### config.mk
export PLATFORM = asap7
export DESIGN_NAME = fetch_unit
export DESIGN_NICKNAME = d
export VERILOG_FILES = /design/src/rtl/fetch_unit.sv
export SDC_FILE = /design/constraint.sdc
export NUM_CORES = 1
export LEC_CHECK = 0
export BUFFER_PORTS_ARGS = -buffer_cell BUFx2_ASAP7_75t_R
export CAP_MARGIN = 20
export CORE_MARGIN = 0.5
export CORE_UTILIZATION = 60
export CORNER = BC
export CTS_BUF_LIST = BUFx8_ASAP7_75t_R
export DETAILED_ROUTE_END_ITERATION = 10
export PLACE_DENSITY_LB_ADDON = 0.1
export SKIP_CTS_REPAIR_TIMING = 1
export SLEW_MARGIN = 0
export SYNTH_ARGS = -nofsm -noshare
export SYNTH_HDL_FRONTEND = slang
export SYNTH_SLANG_ARGS = --single-unit
### constraint.sdc
# times in ps, capacitances in fF
create_clock -name CLK100MHZ -period 472 [get_ports CLK100MHZ]
set_clock_uncertainty 10 [all_clocks]
set_input_delay 0 -clock CLK100MHZ [delete_from_list [all_inputs] [get_ports CLK100MHZ]]
set_output_delay 0 -clock CLK100MHZ [all_outputs]
set_load 1 [all_outputs]
### src/rtl/fetch_unit.sv
// Instruction fetch stage: owns the PC, issues memory reads and
// loads the returned word into the instruction register.
module fetch_unit #(
  parameter logic [7:0] RESET_PC = 8'h00,
  parameter int         READ_LAT = 1
) (
  input  logic        CLK100MHZ,
  input  logic        RST,
  input  logic        fetch_start,
  input  logic        branch_en,
  input  logic [7:0]  branch_addr,
  input  logic [15:0] mem_data,
  output logic [7:0]  pc_addr,
  output logic        mem_pc_sel,
  output logic        mem_read,
  output logic [15:0] ir,
  output logic        ir_valid,
  output logic        busy
);

  typedef enum logic [2:0] {
    S_IDLE,
    S_REQ,
    S_WAIT,
    S_CAP,
    S_DONE
  } state_e;

  localparam logic [1:0] WAIT_LAST =
    (READ_LAT > 1) ? 2'(READ_LAT - 2) : 2'd0;

  state_e      state_q, state_d;
  logic [7:0]  pc_q, pc_d;
  logic [15:0] ir_q, ir_d;
  logic        pend_q, pend_d;
  logic [7:0]  pend_addr_q, pend_addr_d;
  logic [1:0]  cnt_q, cnt_d;

  always_comb begin
    state_d     = state_q;
    pc_d        = pc_q;
    ir_d        = ir_q;
    pend_d      = pend_q;
    pend_addr_d = pend_addr_q;
    cnt_d       = cnt_q;
    unique case (state_q)
      S_IDLE: begin
        if (fetch_start) state_d = S_REQ;
        if (branch_en) begin
          pc_d   = branch_addr;
          pend_d = 1'b0;
        end
      end
      S_REQ: begin
        cnt_d   = 2'd0;
        state_d = (READ_LAT > 1) ? S_WAIT : S_CAP;
      end
      S_WAIT: begin
        if (cnt_q == WAIT_LAST) state_d = S_CAP;
        else cnt_d = cnt_q + 2'd1;
      end
      S_CAP: begin
        ir_d    = mem_data;
        pend_d  = 1'b0;
        state_d = S_DONE;
        if (branch_en)   pc_d = branch_addr;
        else if (pend_q) pc_d = pend_addr_q;
        else             pc_d = pc_q + 8'd1;
      end
      S_DONE: state_d = S_IDLE;
      default: state_d = S_IDLE;
    endcase
    // Branches outside IDLE/CAPTURE wait for the next PC update.
    if (branch_en && (state_q == S_REQ || state_q == S_WAIT ||
                      state_q == S_DONE)) begin
      pend_d      = 1'b1;
      pend_addr_d = branch_addr;
    end
  end

  always_ff @(posedge CLK100MHZ) begin
    if (RST) begin
      state_q     <= S_IDLE;
      pc_q        <= RESET_PC;
      ir_q        <= 16'h0000;
      pend_q      <= 1'b0;
      pend_addr_q <= 8'h00;
      cnt_q       <= 2'd0;
    end else begin
      state_q     <= state_d;
      pc_q        <= pc_d;
      ir_q        <= ir_d;
      pend_q      <= pend_d;
      pend_addr_q <= pend_addr_d;
      cnt_q       <= cnt_d;
    end
  end

  assign pc_addr    = pc_q;
  assign ir         = ir_q;
  assign mem_read   = (state_q == S_REQ);
  assign mem_pc_sel = (state_q == S_REQ) || (state_q == S_WAIT) ||
                      (state_q == S_CAP);
  assign ir_valid   = (state_q == S_DONE);
  assign busy       = (state_q != S_IDLE);

endmodule

* Word level (Yosys, flattened, before mapping)
Index checks and enable logic that the tools add are counted.
** Word-level totals
- Flip-flop bits (word level) :: 38
- Bits of input ports :: 28
- Word-level logic and storage cells :: 43
** Cells by class
- Multiplexer cells :: 12
- Reductions and logical operators :: 14
- $add $sub $neg :: 2
- Equality and inequality tests :: 9
** Operators by type and width (number)
- $mux 8 :: 3
- $pmux 8 s2 :: 1
- $pmux 3 s4 :: 1
- $add 8x1->8 const B :: 1
- $ne 2x2->1 const B :: 4
- $reduce_and 2->1 :: 4
- $eq 3x2->1 const B :: 2
- $mux 3 :: 2
- $reduce_bool 3->1 :: 2
- $pmux 2 s2 :: 1
- $reduce_bool 2->1 :: 2
- $eq 3x1->1 const B :: 1
- $eq 3x3->1 const B :: 1
- $logic_not 3->1 :: 1
- $logic_or 1x1->1 :: 3
- $ne 3x3->1 const B :: 1
- $add 2x1->2 const B :: 1
- $logic_not 2->1 :: 1
- $mux 1 :: 2
- $mux 2 :: 1
- $pmux 1 s2 :: 1
- $logic_and 1x1->1 :: 1

* Depth between registers and ports, before layout
Gate-level depths: netlist of run 1.
- Depth in word-level cells :: 6
- Depth in mapped cells :: 7
- Mapped depth without buffers :: 4

* Least setup slack after synthesis of run 1
No wires, ideal clock.
- Kind :: reg-to-reg
- Start :: reg state_q[1]
- End :: reg pc_q[6], in the netlist pc_addr[6]
- Setup time :: 15.0 ps
- Path buffers :: 1
- Required time :: 447.0 ps
- Arrival :: 161.5 ps
- Stages on the path, launching flop included :: 6
- Setup slack :: 285.5 ps
- Cell sequence :: DFFHQNx1 -> NOR2x1 -> BUFx2 -> AND4x1 -> AND3x1 -> OA21x2
** On the way
- Word-level cells in the longest chain between the ends :: 3
- Elaborated cells between the ends (all ways) :: 6
** Ends and longest elaborated chain
- start, declared :: line 32 : state_e state_q, state_d;
- start signal, assigned :: line 90 : state_q <= state_d;
- $eq 3x2->1 / $logic_not 3->1 (equally long branches) :: line 46 : unique case (state_q)
- $reduce_bool 2->1 (no line) / $ne 2x2->1 (equally long branches)
- $reduce_and 2->1 (no line)
- end signal, assigned :: line 91 : pc_q <= pc_d;
- end, declared :: line 33 : logic [7:0] pc_q, pc_d;
Several ways; a longest one is shown, not always the timed one.
A chain may end at the register's enable or synchronous reset.

* Worst setup path in the final report of run 1
- Start :: reg state_q[1]
- End :: reg ir_q[5], in the netlist ir[5]
** On the way
- Word-level cells in the longest chain between the ends :: 1
** Ends and longest elaborated chain
- $eq 3x2->1 :: line 46
- end signal, assigned :: line 92 : ir_q <= ir_d;
- end, declared :: line 34 : logic [15:0] ir_q, ir_d;
No other way between the ends.

==> results of run 1 <==
## worst min-delay path: cells and delay by family
kind | cells | cell delay (ps)
AOI/OAI and AO/OA | 1 | 21
buffers and inverters | 3 | 37
## path summary, 6_finish.rpt
kind	endpoint	slack (ps)	cells after the start
max reg2reg	ir[5]	196	4
min reg2reg	pc_addr[7]	40	1
min	pend_addr_q[0]	0.4	4
max	ir[5]	196	4
## registers in the layout, summed over array words and instances, names as in the netlist
register and count:
state_q 3, cnt_q 2, pend_q 1, pend_addr_q 8, ir 16, pc_addr 8
## final cells by class
cell class              count  share of cell area (%)
multi-input cells         136                    37.6
flip-flops and latches     38                    28.1
repair buffers            132                    24.4
well taps                  50                    3.70
inverters                  32                    3.55
clock buffers               5                    2.22
clock inverters             3                   0.480
## routing by layer
layer  up-vias  routed length (um)
M5           0                  21
M7           -                   0
M3         169                 310
M1        1024                   -
M6           0                   0
M4          37                  57
M2        1305                 212
## stage by stage
step,setup slack (ps),cells,util (%)
2_1_floorplan,286,225,-
3_3_place_gp,212,311,70.3
3_5_place_dp,207,311,70.3
4_1_cts,213,319,72.5
5_1_grt,188,396,84.6
6_report,196,396,84.6
## power groups by stage
stage | Clock (mW) | Sequential [mW] | Combinational (mW)
2_1_floorplan | 0 | 0.171 | 0.121
3_3_place_gp | 0 | 0.185 | 0.125
3_5_place_dp | 0 | 0.186 | 0.125
4_1_cts | 0.0946 | 0.182 | 0.126
5_1_grt | 0.0983 | 0.183 | 0.153
6_report | 0.0946 | 0.182 | 0.147
## cells in the final DEF, fill, tap and decap left out, types with 3 or more instances in the layout
master,n
AND4x1,3
OA211x2,27
NOR2x1,11
OA21x2,16
BUFx8,5
BUFx2,132
AO221x1,3
INVx1,32
AO21x1,25
OAI21x1,5
DFFHQNx1,38
AOI21x1,3
NAND2x1,13
AND3x1,11
## cells by family after synthesis
family	after synthesis
AOI/OAI and AO/OA	87
xor gates and xnor gates	3
buffers and inverters	51
DFF	38
and+or+nand+nor	46
==> results.cfg, run 1 <==
[run_status]
status = completed

[finish]
multi_input_comb_area_um2 = 14.8
area_delta_synth_final_pct = 35.8
diodes = 0
stdcell_area_um2 = 39.5
seq_area_um2 = 11.1
layout.nets = 373
drive_above_1_share_pct = 56.4
fillCellCount = 222

[power]
seqPwrFrac_pct = 43.0
switchingPower_uw = 130
p_int_uw = 293
power_frac_clock_pct = 22.4
power_switching_share_pct = 30.7
peakVddDrop_uv = 2720
power_leakage_nw = 24.3
powerDensity_nw_per_um2 = 10700
combPwrFrac_pct = 34.7
p_total_uw = 423

[synth]
synth_xor_xnor_area_share_pct = 1.71
yosysMostFrequentCell = DFFHQNx1
yosys.area_share.adder_pct = 0
synth-simple-area-share_pct = 14.7
synth_warnings = 1
synth_top_area_share_pct = 38.2
synth-compound-area-share_pct = 34.6
ys_seq_elements = 38
syn_inst = 225
synthTopCellsByArea = DFFHQNx1 (38%), OA211x2 (11%), AO21x1 (7.5%), OA21x2 (5.6%), INVx1 (4.8%)
syn_area_um2 = 29.0
async_flop_share_pct = 0
synth_common_cells = DFFHQNx1 (38), INVx1 (32), OA211x2 (27), AO21x1 (25), OA21x2 (16)
syn_avg_cell_area_um2 = 0.129
synth_comb_area_leader = compound AO/OA/AOI/OAI gates
synth_cell_types = 30
yosys.area.top_type = DFFHQNx1
synthFlopType = DFFHQNx1
synth_seq_area_share_pct = 38.2
synth_nets = 253

[sta]
rsz0062_at_grt = false
setup_tns_ps = 0
worstMarginPinSlew_ps = 183
layout_worst_path_cycle_share_pct = 58.5
setup_violations = 0
slew_headroom_pct = 42.9
hold_violations = 0
fmax_mhz = 3620
slew_violations = 0
fin_crit_ps = 276
hold_ws_ps = 0.434

[detailed_routing]
vias = 2535
wl_per_cell_um = 1.52
post_drt_via_cell_ratio = 6.40
drt_iter0_markers = 33
totalWireLength_um = 602
ant_nets = 0
drt_pass1_iterations = 4
drc = 0

[placement]
port_buffers = 55
gp_congestion = 0.504
dp_hpwl_um = 343
placed_area_um2 = 32.8

[global_route]
grt-ovfl-total = 0
grtUsageTotal_pct = 10.3
grt_most_used_layer = M2
grt_pass1_vias = 1996
m3_usage_pct = 19.0
grt_use_m4_pct = 3.18
grt_first_pass_wirelength_um = 811
gr-usage-m2_pct = 24.6
grt_max_degree = 35

[critical_path]
critPathKind = flop to flop
crit_chain = NOR2x1, NAND2x1, OA211x2, BUFx2
critPathBufInv = 1
slowest_delay_ps = 71
startpoint = state_q[1]
rr_startpoint = state_q[1]
slowest_stage = DFFHQNx1
critical-path-top-delay-family = simple AND/OR/NAND/NOR gates
cp.required_ps = 491
crit_arrival_ps = 296
cp_max_fo = 22
critical_path.startpoint_type = flop
end_kind = flop

[clock_network]
cts_tree = done
cts_sinks = 38
clock_latency_ps = 36
clock_path_buffers = 2
cts.clk_slew.worst_paths_ps = 12
cts_root_buf = BUFx8
h-tree-depth = 2
cts_buffers = 5

[floorplanning]
die_h_um = 7.96
core_area_um2 = 46.7
io_pins = 56
dieArea_um2 = 63.3
start_util_pct = 62.2
core.rowCount = 25
fp.dieW_um = 7.96

[worst_hold_path]
hold_path_class = primary input to flop
worstHoldStart = branch_addr[0]

[flow_run]
drv_cap = 0
Note: power is estimated with default switching activity, not from simulation.
==> run 2: changes to the inputs <==
--- a/config.mk
+++ b/config.mk
@@ -8,7 +8,7 @@
 export BUFFER_PORTS_ARGS = -buffer_cell BUFx2_ASAP7_75t_R
 export CAP_MARGIN = 20
 export CORE_MARGIN = 0.5
-export CORE_UTILIZATION = 60
+export CORE_UTILIZATION = 50
 export CORNER = BC
 export CTS_BUF_LIST = BUFx8_ASAP7_75t_R
 export DETAILED_ROUTE_END_ITERATION = 10
==> constraint.sdc (replaced) <==
# times in ps, capacitances in fF
create_clock -name CLK100MHZ -period 250 [get_ports CLK100MHZ]
set_clock_uncertainty 10 [all_clocks]
set_input_delay 0 -clock CLK100MHZ [delete_from_list [all_inputs] [get_ports CLK100MHZ]]
set_output_delay 0 -clock CLK100MHZ [all_outputs]
set_load 1 [all_outputs]
==> results.cfg, run 2 (synthesis results as in run 1) <==
[run_status]
status = complete, but fails checks
violations = negative hold slack

[floorplanning]
start_util_pct = 50.8
core.rowCount = 28
core_area_um2 = 57.2
fp.dieW_um = 8.62
dieArea_um2 = 74.3
io_pins = 56
die_h_um = 8.62

[global_route]
gr-usage-m2_pct = 21.2
grt_use_m4_pct = 3.11
grt_pass1_vias = 2027
grt-ovfl-total = 0
grt_most_used_layer = M2
grtUsageTotal_pct = 8.79
grt_first_pass_wirelength_um = 869
m3_usage_pct = 16.4
grt_max_degree = 35

[power]
powerDensity_nw_per_um2 = 20200
power_leakage_nw = 25.1
peakVddDrop_uv = 5050

[sta]
slew_headroom_pct = 54.1
setup_slack_ps = 44.7
slew_violations = 0
hold_ws_ps = -1.69
layout_worst_path_cycle_share_pct = 82.1
setup_tns_ps = 0
hold_violations = 2
fmax_mhz = 4870
rsz0062_at_grt = false
worstMarginPinSlew_ps = 147
fin_crit_ps = 205
setup_violations = 0

[worst_hold_path]
min_path_cells = 4
hold_path_class = primary input to flop

[clock_network]
clock_path_buffers = 2
cts.clk_slew.worst_paths_ps = 15
clock_latency_ps = 37
cts_tree = done
cts_root_buf = BUFx8
cts_sinks = 38
cts_buffers = 5
h-tree-depth = 2

[critical_path]
cp_max_fo = 18
critical-path-top-delay-family = flip-flops
slowest_stage = DFFHQNx1
cp.required_ps = 269
critical_path.startpoint_type = flop
rrSetupSlack_ps = 45
critPathBufInv = 2
crit_arrival_ps = 224
slowest_delay_ps = 60
crit_chain = BUFx3, NAND2x1, OA211x2, BUFx2
end_kind = flop
r2r_cells = 4
critPathKind = flop to flop
cp_num_cells = 4

[detailed_routing]
vias = 2513
drt_pass1_iterations = 3
ant_nets = 0
post_drt_via_cell_ratio = 6.17
route.m4.wl_um = 46
drc = 0
drt_iter0_markers = 65
wl_per_cell_um = 1.43
m3_length_um = 294
totalWireLength_um = 584
m2Wirelength_um = 231

[finish]
drive_above_1_share_pct = 57.0
area_delta_synth_final_pct = 38.3
utilization_pct = 70.3
mostFrequentLayoutCell = BUFx2
final_cell_mix = BUFx2 (130), DFFHQNx1 (38), INVx1 (32), OA211x2 (27), AO21x1 (25)
layout.nets = 378
largest_register_ffs = 16
diodes = 0

[placement]
place_ws_ps = 55.3
dp_hpwl_um = 362
port_buffers = 55
gp_congestion = 0.525

[flow_run]
drv_cap = 0
## run 2: cell count changes in the layout (fill, tap and decap cells not counted)
cell,delta
INVx4,+1
INVx2,-1
BUFx3,+7
INVx3,-1
BUFx2,-2
INVx5,+1
## run 2: routing by layer
metal | vias up | part of all wire [%]
M7 | - | 0
M3 | 142 | 50
M2 | 1305 | 40
M4 | 33 | 7.9
M6 | 0 | 0
M5 | 0 | 2.1
M1 | 1033 | -
## run 2: area by class of cell
type                    instances  area (um^2)
flip-flops and latches         38         11.1
inverters                      32         1.40
clock buffers                   5        0.875
repair buffers                137         10.1
multi-input cells             136         14.8
well taps                      56         1.63
fillers                       311         17.0
clock inverters                 3        0.248
## run 2: final timing paths
path / start / end
worst max-delay path: state_q[2] / ir[7]
worst min-delay path: branch_addr[4] / pc_addr[4]
worst max register to register: state_q[2] / ir[7]
worst min register to register: pc_addr[7] / pc_addr[7]
## run 2: where the power goes
part	switching, mW	leakage (nW)	internal (mW)	total, mW
Clock	0.0901	0.940	0.0977	0.188
Sequential	0.0345	6.20	0.292	0.327
Combinational	0.127	17.9	0.171	0.298
## run 2: worst min-delay path, stage by stage
cell and delay, ps:
BUFx2 10, BUFx2 13, AO221x1 18, OA21x2 16
## run 2: per-stage QoR
stage | area (um^2) | power (mW) | std cells
after floorplan | 29.0 | 0.552 | 225
after global placement | 33.6 | 0.596 | 324
after detailed placement | 33.6 | 0.596 | 324
after CTS | 34.7 | 0.779 | 332
after global routing | 40.2 | 0.837 | 407
final | 40.2 | 0.813 | 407
